===== config.mk =====
export PLATFORM = asap7
export DESIGN_NAME = keypad_scanner_flat
export DESIGN_NICKNAME = d
export VERILOG_FILES = /design/src/rtl/keypad_pkg.sv /design/src/rtl/keypad_scanner_if.sv /design/src/rtl/keypad_debounce.sv /design/src/rtl/keypad_scanner.sv /design/src/flat_wrapper.sv
export SDC_FILE = /design/constraint.sdc
export NUM_CORES = 1
export LEC_CHECK = 0
export BUFFER_PORTS_ARGS = -buffer_cell BUFx2_ASAP7_75t_R
export CAP_MARGIN = 20
export CORE_ASPECT_RATIO = 0.7
export CORE_MARGIN = 1.2
export CORE_UTILIZATION = 30
export CORNER = WC
export CTS_BUF_LIST = BUFx8_ASAP7_75t_R
export DETAILED_ROUTE_END_ITERATION = 6
export SLEW_MARGIN = 20
export SYNTH_ARGS = -nofsm -noshare
export SYNTH_HDL_FRONTEND = slang
export SYNTH_SLANG_ARGS = --single-unit

===== constraint.sdc =====
# times in ps, capacitances in fF
create_clock -name clk -period 510 [get_ports clk]
set_input_delay 102 -clock clk [delete_from_list [all_inputs] [get_ports clk]]
set_output_delay 102 -clock clk [all_outputs]
set_load 0.5 [all_outputs]

===== src/rtl/keypad_pkg.sv =====
// rtl/keypad_pkg.sv - shared types and helpers for the 4x4 keypad scanner
package keypad_pkg;

    localparam int NUM_ROWS = 4;
    localparam int NUM_COLS = 4;
    localparam int NUM_KEYS = NUM_ROWS * NUM_COLS;

    typedef logic [NUM_KEYS-1:0] key_vec_t;

    typedef enum logic [1:0] {
        COL0 = 2'd0,
        COL1 = 2'd1,
        COL2 = 2'd2,
        COL3 = 2'd3
    } col_state_t;

    function automatic logic [3:0] key_index(input logic [1:0] row, input logic [1:0] col);
        return {col, row};
    endfunction

    // Active-low one-cold drive pattern for a column state
    function automatic logic [NUM_COLS-1:0] col_drive(input col_state_t s);
        return ~(NUM_COLS'(1) << s);
    endfunction

endpackage


===== src/rtl/keypad_scanner_if.sv =====
// rtl/keypad_scanner_if.sv - keypad matrix pins and committed key outputs
interface keypad_scanner_if;
    import keypad_pkg::*;

    logic [NUM_ROWS-1:0] row_in;
    logic [NUM_COLS-1:0] col_out;
    key_vec_t            onehot;
    logic                key_valid;
    logic                key_pulse;

    modport master (
        input  row_in,
        output col_out,
        output onehot,
        output key_valid,
        output key_pulse
    );

    modport slave (
        output row_in,
        input  col_out,
        input  onehot,
        input  key_valid,
        input  key_pulse
    );

endinterface


===== src/rtl/keypad_debounce.sv =====
// rtl/keypad_debounce.sv - scan-level debounce and one-hot commit of keypad snapshots
// Optional auto-repeat pulses when KEYPAD_REPEAT_EN is defined.
module keypad_debounce
    import keypad_pkg::*;
#(
    parameter int DEBOUNCE_SCANS = 3,
    parameter int REPEAT_SCANS   = 32
) (
    input  logic     clk,
    input  logic     rst_n,
    input  key_vec_t snap_i,
    input  logic     scan_done_i,
    output key_vec_t onehot_o,
    output logic     key_valid_o,
    output logic     key_pulse_o
);

    localparam int CNT_W = $clog2(DEBOUNCE_SCANS + 1);

    if (DEBOUNCE_SCANS < 1) begin : g_bad_debounce
        $error("DEBOUNCE_SCANS must be at least 1");
    end
    if (REPEAT_SCANS < 1) begin : g_bad_repeat
        $error("REPEAT_SCANS must be at least 1");
    end

    key_vec_t         prev_snap_q;
    key_vec_t         onehot_q;
    logic [CNT_W-1:0] stable_cnt_q;
    logic             key_valid_q;
    logic             key_pulse_q;

    logic same;
    logic saturated;
    logic commit;
    logic is_zero;
    logic is_single;
    logic rep_fire;

    assign same      = (snap_i == prev_snap_q);
    assign saturated = (stable_cnt_q == CNT_W'(DEBOUNCE_SCANS));
    // Commit only on the step that reaches saturation: once per stable pattern
    assign commit    = scan_done_i && same && (stable_cnt_q == CNT_W'(DEBOUNCE_SCANS - 1));
    assign is_zero   = (snap_i == '0);
    assign is_single = !is_zero && ((snap_i & (snap_i - key_vec_t'(1))) == '0);

`ifdef KEYPAD_REPEAT_EN
    localparam int REP_W = $clog2(REPEAT_SCANS + 1);

    logic [REP_W-1:0] rep_cnt_q;
    logic             rep_tick;

    assign rep_tick = scan_done_i && same && saturated && key_valid_q && (prev_snap_q == onehot_q);
    assign rep_fire = rep_tick && (rep_cnt_q == REP_W'(REPEAT_SCANS - 1));

    always_ff @(posedge clk or negedge rst_n) begin
        if (!rst_n) begin
            rep_cnt_q <= '0;
        end else if (scan_done_i && (!same || commit || !key_valid_q)) begin
            rep_cnt_q <= '0;
        end else if (rep_fire) begin
            rep_cnt_q <= '0;
        end else if (rep_tick) begin
            rep_cnt_q <= rep_cnt_q + REP_W'(1);
        end
    end
`else
    assign rep_fire = 1'b0;
`endif

    always_ff @(posedge clk or negedge rst_n) begin
        if (!rst_n) begin
            prev_snap_q  <= '0;
            onehot_q     <= '0;
            stable_cnt_q <= '0;
            key_valid_q  <= 1'b0;
            key_pulse_q  <= 1'b0;
        end else begin
            key_pulse_q <= rep_fire;
            if (scan_done_i) begin
                if (!same) begin
                    prev_snap_q  <= snap_i;
                    stable_cnt_q <= '0;
                end else if (!saturated) begin
                    stable_cnt_q <= stable_cnt_q + CNT_W'(1);
                end
                // Two or more keys (ghosting / multi-press) keep the previous commit
                if (commit) begin
                    if (is_single) begin
                        onehot_q    <= snap_i;
                        key_valid_q <= 1'b1;
                        key_pulse_q <= (snap_i != onehot_q) || !key_valid_q;
                    end else if (is_zero) begin
                        onehot_q    <= '0;
                        key_valid_q <= 1'b0;
                    end
                end
            end
        end
    end

    assign onehot_o    = onehot_q;
    assign key_valid_o = key_valid_q;
    assign key_pulse_o = key_pulse_q;

endmodule


===== src/rtl/keypad_scanner.sv =====
// rtl/keypad_scanner.sv - 4x4 matrix keypad column scanner with debounced one-hot output
// Auto-repeat pulses are built only when KEYPAD_REPEAT_EN is defined.
module keypad_scanner
    import keypad_pkg::*;
#(
    parameter int SCAN_DIV       = 50000,
    parameter int DEBOUNCE_SCANS = 3,
    parameter int REPEAT_SCANS   = 32
) (
    input  logic             clk,
    input  logic             rst_n,
    keypad_scanner_if.master kp
);

    localparam int DIV_W = $clog2(SCAN_DIV);

    if (SCAN_DIV < 4) begin : g_bad_div
        $error("SCAN_DIV must be at least 4");
    end

    logic [NUM_ROWS-1:0] sync1_q;
    logic [NUM_ROWS-1:0] sync2_q;
    logic [DIV_W-1:0]    div_cnt_q;
    col_state_t          col_q;
    col_state_t          col_next;
    logic [NUM_COLS-1:0] col_out_q;
    key_vec_t            snap_q;
    key_vec_t            snap_d;
    logic                scan_done_q;
    logic                col_end;

    assign col_end  = (div_cnt_q == DIV_W'(SCAN_DIV - 1));
    assign col_next = col_state_t'(col_q + 2'd1);

    // Rows are active-low, so a pressed key reads as a set snapshot bit
    always_comb begin
        snap_d = snap_q;
        for (int r = 0; r < NUM_ROWS; r++) begin
            snap_d[key_index(2'(r), col_q)] = ~sync2_q[r];
        end
    end

    always_ff @(posedge clk or negedge rst_n) begin
        if (!rst_n) begin
            sync1_q     <= '1;
            sync2_q     <= '1;
            div_cnt_q   <= '0;
            col_q       <= COL0;
            col_out_q   <= col_drive(COL0);
            snap_q      <= '0;
            scan_done_q <= 1'b0;
        end else begin
            sync1_q     <= kp.row_in;
            sync2_q     <= sync1_q;
            scan_done_q <= col_end && (col_q == COL3);
            if (col_end) begin
                div_cnt_q <= '0;
                col_q     <= col_next;
                col_out_q <= col_drive(col_next);
                snap_q    <= snap_d;
            end else begin
                div_cnt_q <= div_cnt_q + DIV_W'(1);
            end
        end
    end

    keypad_debounce #(
        .DEBOUNCE_SCANS(DEBOUNCE_SCANS),
        .REPEAT_SCANS  (REPEAT_SCANS)
    ) u_debounce (
        .clk        (clk),
        .rst_n      (rst_n),
        .snap_i     (snap_q),
        .scan_done_i(scan_done_q),
        .onehot_o   (kp.onehot),
        .key_valid_o(kp.key_valid),
        .key_pulse_o(kp.key_pulse)
    );

    assign kp.col_out = col_out_q;

endmodule


===== src/flat_wrapper.sv =====
// flat-port wrapper written by rule: the top's interface ports become plain ports
module keypad_scanner_flat import keypad_pkg::*;
#(
    parameter int SCAN_DIV       = 50000,
    parameter int DEBOUNCE_SCANS = 3,
    parameter int REPEAT_SCANS   = 32
)
  (clk, rst_n, kp_row_in, kp_col_out, kp_onehot, kp_key_valid, kp_key_pulse);
  keypad_scanner_if kp_i ();
  input  logic clk;
  input  logic rst_n;
  input wire logic [$bits(kp_i.row_in)-1:0] kp_row_in;
  output wire logic [$bits(kp_i.col_out)-1:0] kp_col_out;
  output wire logic [$bits(kp_i.onehot)-1:0] kp_onehot;
  output wire logic [$bits(kp_i.key_valid)-1:0] kp_key_valid;
  output wire logic [$bits(kp_i.key_pulse)-1:0] kp_key_pulse;
  assign kp_i.row_in = kp_row_in;
  assign kp_col_out = kp_i.col_out;
  assign kp_onehot = kp_i.onehot;
  assign kp_key_valid = kp_i.key_valid;
  assign kp_key_pulse = kp_i.key_pulse;
  keypad_scanner #(.SCAN_DIV(SCAN_DIV), .DEBOUNCE_SCANS(DEBOUNCE_SCANS), .REPEAT_SCANS(REPEAT_SCANS)) u_core (.clk(clk), .rst_n(rst_n), .kp(kp_i));
endmodule

==> results.tsv, run 1 <==
metric	value	unit
nets	548	
area_growth	21.9	%
fin_area	75.9	um^2
grt_pass1_wl	1940	um
layout_common_cells	DFFASRHQNx1 (83), TIEHIx1 (83), BUFx2 (58)	
ys.warnings.count	1	
dpl_cell_area	71.7	um^2
drt_wl_total	1220	um
die_w	19.6	um
total_leakage_power	0.975	uW
core_area	204	um^2
worstPathMaxFanout	3	
dr.pass1.iters	4	
whs_path_depth	1	
netlist_instances	395	
drive_above_1_share	34.2	%
num_vias	4177	
cap_viol_max_count	0	
routedWlPerCell	1.93	um
final.setup.worst_slack	14.4	ps
worstPathRequired	559	ps
ys_seq_area_share	50.5	%
layout_min_cycle_time	496	ps
power	209	uW
cts.reportedPaths.clkPinSlew	26	ps
hold_ws	22.7	ps
dp_hpwl	892	um
fp.dieArea	284	um^2
synth_cell_types	31	
fillCellCount	979	
final_antenna_net_count	0	
slew_headroom	55.5	%
drtIter0Drc	84	
drc_errors	0	
setup_viol	0	
synth_area	62.3	um^2
tritoncts	done	
clock_latency	78	ps
maxSlewViolCount	0	
place_congestion	0.546	
viasPerCell	6.58	
final.setup.tns	0	ps
wl_m2	541	um
tightest_slew	142	ps
grtUsageTotal	5.34	%
pre_cts_slack	-3.98	ps
critPathKind	reg -> reg	
routed-wl-m3	550	um
cts_made_buffers	9	
root_buffer	BUFx8	
min_path_type	in -> reg	
power.density	2750	mW/mm^2
hold_viol	0	
vdd_drop_max	1.52	mV
grt-ovfl-total	0	
timing.fmax	2020	MHz
die-height	14.5	um
grt_max_degree	62	
h-tree-depth	3	
reg2reg_depth	6	
cts_buffer_depth	2	
clock_sinks	83	
period_share	97.2	%
worstSetupStartpointType	flop	
grt_pass1_vias	3702	
fp-row-count	44	
fin_skew	4.78	ps
end_kind	flop	
status	completed	
antenna_cells	0	
crit_arrival	544	ps
avgSynthCellArea	0.158	um^2
io_pins	28	
rsz0062_at_grt	false	
m4_length	113	um
start_util	30.5	%
port_buffers	27	
ys_ff_latch	83	
## through the flow
| stage | instances | utilization [%] |
|---|---|---|
| after global placement | 606 | 35.1 |
| after CTS | 623 | 36.4 |
| after floorplan | 477 | - |
| after detailed placement | 606 | 35.1 |
| after global routing | 635 | 37.2 |
| final | 635 | 37.2 |
## area by class of cell
type / count / area, um^2 / share of cell area [%]
clock buffers: 10 / 1.75 / 2.30
clock inverters: 6 / 0.685 / 0.902
inverters: 44 / 1.92 / 2.53
multi-input cells: 245 / 27.4 / 36.0
flip-flops and latches: 83 / 31.5 / 41.4
well taps: 88 / 2.57 / 3.38
tie cells: 83 / 3.63 / 4.78
repair buffers: 76 / 6.55 / 8.62
## power breakdown
group	switching (uW)	internal, uW	leakage, uW
sequential	0.598	87.4	0.158
clock	55.0	56.2	0.0402
combinational	6.72	1.77	0.776
total	62.3	145	0.975
## state kept, by name, indices dropped and copies added, names as in the netlist
register and count:
u_core.div_cnt_q 16, u_core.snap_q 16, u_core.u_debounce.onehot_o 16, u_core.u_debounce.prev_snap_q 16
u_core.kp.col_out 4, u_core.sync1_q 4, u_core.sync2_q 4, u_core.col_q 2
u_core.u_debounce.stable_cnt_q 2, u_core.scan_done_q 1, u_core.u_debounce.key_pulse_o 1, u_core.u_debounce.key_valid_o 1
## synthesized netlist by cell type
cell type	count	area share (%)
OR2x2	6	0.84
DFFASRHQNx1	83	51
NAND2x1	12	1.7
OA21x2	16	2.6
OR5x1	4	0.75
AND4x1	13	2.1
INVx1	44	3.1
AO31x2	3	1.1
MAJx2	1	0.21
TIEHIx1	1	0.070
OA22x2	1	0.23
AND5x2	1	0.47
OR4x1	10	1.6
NAND2x2	1	0.23
NOR3x1	3	0.77
AO22x1	2	0.42
OA211x2	5	0.94
BUFx2	20	2.3
AO221x1	1	0.23
AO222x2	1	0.28
AND2x2	20	2.8
NOR2x1	13	1.8
AND5x1	4	0.75
BUFx3	5	0.70
AO21x1	30	4.2
XOR2x2	15	3.9
AND3x1	21	2.9
OAI21x1	10	1.9
XNOR2x2	22	5.7
OR3x1	6	0.84
AOI21x1	21	3.9
## layer usage
metal	global-route usage, %	vias up	share of wire [%]
M6	0	0	0
M4	2.29	25	9.2
M2	13.8	2386	44
M7	0	-	0
M5	0.779	0	1.6
M3	9.36	221	45
M1	-	1545	-
## what timing repair did
item | 4_1_cts | 5_1_grt
pin swaps | 2 | 2
gates cloned | 1 | 3
setup endpoints to repair | 12 | 15
hold buffers | 0 | 0
gates resized for setup | 1 | 4
setup buffers | 0 | 7
endpoints found under the hold margin | 0 | 0
## cells by family after synthesis
group | share of synthesized area [%]
and+or+nand+nor | 17.7
AOI/OAI and AO/OA | 15.9
DFF | 50.5
buffers and inverters | 6.13
xor gates and xnor gates | 9.52
adders and majority gates | 0.211
other | 0.0702
## critical path, stage by stage, from the launching register on
cell and delay [ps]:
DFFASRHQNx1 99, OR4x1 71, OR5x1 74, OR4x1 70
OR5x1 72, XOR2x2 54, AND2x2 28
## final timing paths
path	end	from	slack, ps
setup / recovery	u_core.div_cnt_q[15]$_DFF_PN0_	u_core.div_cnt_q[3]$_DFF_PN0_	14
setup reg to reg	u_core.div_cnt_q[15]$_DFF_PN0_	u_core.div_cnt_q[3]$_DFF_PN0_	14
max in group asynchronous	u_core.snap_q[6]$_DFFE_PN0P_	rst_n	288
min in group asynchronous	u_core.u_debounce.key_pulse_o$_DFF_PN0_	rst_n	27
hold reg to reg	u_core.sync2_q[3]$_DFF_PN1_	u_core.sync1_q[3]$_DFF_PN1_	65
hold / removal	u_core.sync1_q[1]$_DFF_PN1_	kp_row_in[1]	23
Power figures use the tool's default switching activity.
==> run 2, diff against run 1 <==
SYNTH_HIERARCHICAL = 1   (was default)
SYNTH_MINIMUM_KEEP_SIZE = 0   (was default)
==> run 2 against run 1 <==
The run now ends with setup timing unresolved. Non-clock buffer count decreased by 7. Routed wire length increased by 4.1%. Cell count increased by 1.3%. Design area decreased by 0.65%. Critical path type unchanged. Highest routed layer unchanged.
==> results.tsv, run 2 <==
metric	value	unit	change
dp_hpwl	942	um	+5.6%
clock_sinks	83		unchanged
clock_latency	78	ps	about the same
cts.reportedPaths.clkPinSlew	24	ps	about the same
grt-ovfl-total	0		unchanged
layout_common_cells	DFFASRHQNx1 (83), TIEHIx1 (83), INVx1 (58)		
critPathKind	reg -> reg		
r2r_start	u_core/snap_q[3]$_DFFE_PN0P_		
final.setup.tns	-515	ps	-515 ps
worstSetupStartpointType	flop		
num_vias	4347		+4.1%
ys_seq_area_share	49.4	%	-1.1 points
pre_cts_slack	-30.9	ps	-26.9 ps
end_kind	flop		
die_w	19.8	um	+0.94%
timing.fmax	1840	MHz	-8.7%
grt_pass1_wl	2070	um	+6.6%
hold_buffers	0		unchanged
fp-row-count	44		unchanged
min_path_type	in -> reg		
vdd_drop_max	1.43	mV	-6.1%
max_stage_delay	82	ps	-17 ps
whs_path_depth	1		unchanged
ys.warnings.count	34		+33
fillCellCount	954		-2.6%
r2r_end	u_core/u_debounce/onehot_o[4]$_DFFE_PN0P_		
tritoncts	done		
drtIter0Drc	134		+60%
synth_most_common_cell	DFFASRHQNx1		
routedWlPerCell	1.98	um	+2.8%
hold_end	u_core/sync1_q[0]$_DFF_PN1_		
m4_usage	1.88	%	-0.41 points
total_leakage_power	0.964	uW	-1.1%
synth_area_leaders	DFFASRHQNx1 (49%), OA21x2 (8.3%), OR4x1 (5.0%), XNOR2x2 (4.5%), INVx1 (3.8%)		
viasPerCell	6.76		+2.8%
async_flop_share	100	%	unchanged
grt_max_degree	50		-19%
slew_headroom	35.4	%	-20 points
grt_pass1_vias	4019		+8.6%
power.density	2660	mW/mm^2	-3.1%
worstPathMaxFanout	13		+10
core_area	206	um^2	+0.94%
hold_viol	0		unchanged
ys_ff_latch	83		unchanged
netlist_instances	411		+4.1%
grtUsagem2	14.0	%	+0.26 points
synth_commonest_cells	DFFASRHQNx1 (83), INVx1 (55), OA21x2 (52), OR4x1 (31), NAND2x1 (25)		
synth_cell_types	36		+16%
drive_above_1_share	35.3	%	+1.1 points
min_from	kp_row_in[0]		
maxSlewViolCount	0		unchanged
fp.dieArea	289	um^2	+1.8%
rsz0062_at_grt	true		
ys.flop_type	DFFASRHQNx1		
cts_made_buffers	9		unchanged
drc_errors	0		unchanged
final.setup.worst_slack	-32.7	ps	-47.2 ps
path_buf_inv	4		+4
regToRegSetupSlack	-33	ps	-47 ps
reg2reg_depth	10		+4
die-height	14.6	um	+0.89%
synth_area	63.6	um^2	+2.2%
layout_min_cycle_time	543	ps	+47.2 ps
tightest_slew	207	ps	+64.4 ps
cp_cell_sequence	INVx1 > OR4x1 > BUFx3 > OR3x1 > AO221x1 > OR4x1 > BUFx6f > NOR3x2 > BUFx6f > OA21x2		
root_buffer	BUFx8		
yosys.area.top_type_share	49.4	%	-1.1 points
crit_family	simple AND/OR/NAND/NOR gates		
yosysTopAreaCell	DFFASRHQNx1		
place_congestion	0.541		-0.99%
status	finished, violations left		
avgSynthCellArea	0.155	um^2	-1.8%
top_usage_layer	M2		
drt_wl_total	1270	um	+4.1%
fin_skew	4.72	ps	-0.0639 ps
cap_viol_max_count	0		unchanged
h-tree-depth	3		unchanged
start_util	30.9	%	+0.37 points
crit_arrival	591	ps	+47 ps
m3_usage	10.2	%	+0.86 points
final_antenna_net_count	0		unchanged
worstPathRequired	558	ps	about the same
violations	setup timing		
setup_viol	18		+18
port_buffers	27		unchanged
dr.pass1.iters	4		unchanged
io_pins	28		unchanged
period_share	106	%	+9.2 points
nets	556		+1.5%
cts_buffer_depth	2		unchanged
antenna_cells	0		unchanged
area_growth	18.5	%	
cp_slowest_cell	DFFASRHQNx1		
grtUsageTotal	5.64	%	+0.30 points
run 2: cell types whose count changed after synthesis, moves of 16 or more:
cell	change
AO21x1	-16
AOI21x1	-19
OA21x2	+36
OR4x1	+21
run 2: worst max path at each step:
stage / start / to / slack [ps] / cells after the start
after global routing: u_core/snap_q[7]$_DFFE_PN0P_ / u_core/u_debounce/onehot_o[5]$_DFFE_PN0P_ / -48 / 9
after CTS: u_core/snap_q[5]$_DFFE_PN0P_ / u_core/u_debounce/onehot_o[5]$_DFFE_PN0P_ / -31 / 9
final: u_core/snap_q[3]$_DFFE_PN0P_ / u_core/u_debounce/onehot_o[4]$_DFFE_PN0P_ / -33 / 10
after detailed placement: u_core/snap_q[3]$_DFFE_PN0P_ / u_core/u_debounce/onehot_o[14]$_DFFE_PN0P_ / -31 / 9
after global placement: u_core/snap_q[5]$_DFFE_PN0P_ / u_core/u_debounce/onehot_o[13]$_DFFE_PN0P_ / -23 / 8
after floorplan: u_core/snap_q[3]$_DFFE_PN0P_ / u_core/u_debounce/onehot_o[9]$_DFFE_PN0P_ / -40 / 10
run 2: cells by family (layout without fill, tap and decap cells):
| kind of cell | count (synthesis) | after routing | share of synthesized area [%] |
|---|---|---|---|
| AO/OA/AOI/OAI | 94 | 94 | 15.9 |
| adder cells (fa/ha/maj) | 3 | 3 | 0.619 |
| other | 2 | 83 | 0.137 |
| XOR/XNOR | 32 | 32 | 8.06 |
| buffers and inverters | 77 | 140 | 6.90 |
| flip-flops | 83 | 83 | 49.4 |
| AND/OR/NAND/NOR | 120 | 120 | 18.9 |
run 2: worst reg2reg max path, stage delays in order, from the launching register on:
cell,delay (ps)
DFFASRHQNx1,82
INVx1,19
OR4x1,78
BUFx3,40
OR3x1,44
AO221x1,44
OR4x1,74
BUFx6f,38
NOR3x2,17
BUFx6f,38
OA21x2,39
run 2: report_power, final:
| part | internal [uW] | leakage, uW | switching (uW) |
|---|---|---|---|
| logic | 0.746 | 0.770 | 6.57 |
| clock network | 50.4 | 0.0357 | 54.2 |
| registers | 87.4 | 0.158 | 0.624 |
| total | 139 | 0.964 | 61.4 |
run 2: what timing repair did:
| item | CTS | global route |
|---|---|---|
| pin swaps | 3 | 4 |
| setup endpoints to repair | 17 | 18 |
| gates resized for setup | 1 | 0 |
| setup buffers | 2 | 2 |
run 2: layout make-up:
| type | count | area (um^2) | area share, % |
|---|---|---|---|
| repair buffers | 69 | 5.63 | 7.46 |
| well taps | 88 | 2.57 | 3.40 |
| multi-input cells | 249 | 27.7 | 36.7 |
| tie cells | 83 | 3.63 | 4.81 |
| flip-flops and latches | 83 | 31.5 | 41.7 |
| clock buffers | 9 | 1.57 | 2.09 |
| clock inverters | 7 | 0.452 | 0.599 |
| inverters | 55 | 2.41 | 3.19 |
run 2: metrics by stage:
step	total power, uW	util (%)	cell area (um^2)	instances	hold WS, ps
after detailed placement	98.4	35.5	73.1	624	67.6
after CTS	203	36.6	75.3	641	20.4
after global placement	98.3	35.5	73.1	624	67.5
after floorplan	94.1	-	67.3	492	59.2
final	201	36.6	75.4	643	24.4
after global routing	208	36.6	75.4	643	18.1
run 2: layer usage:
layer	vias to the layer above	wire, um
M3	233	593
M7	-	0
M5	0	30
M6	0	0
M1	1591	-
M4	36	102
M2	2487	548
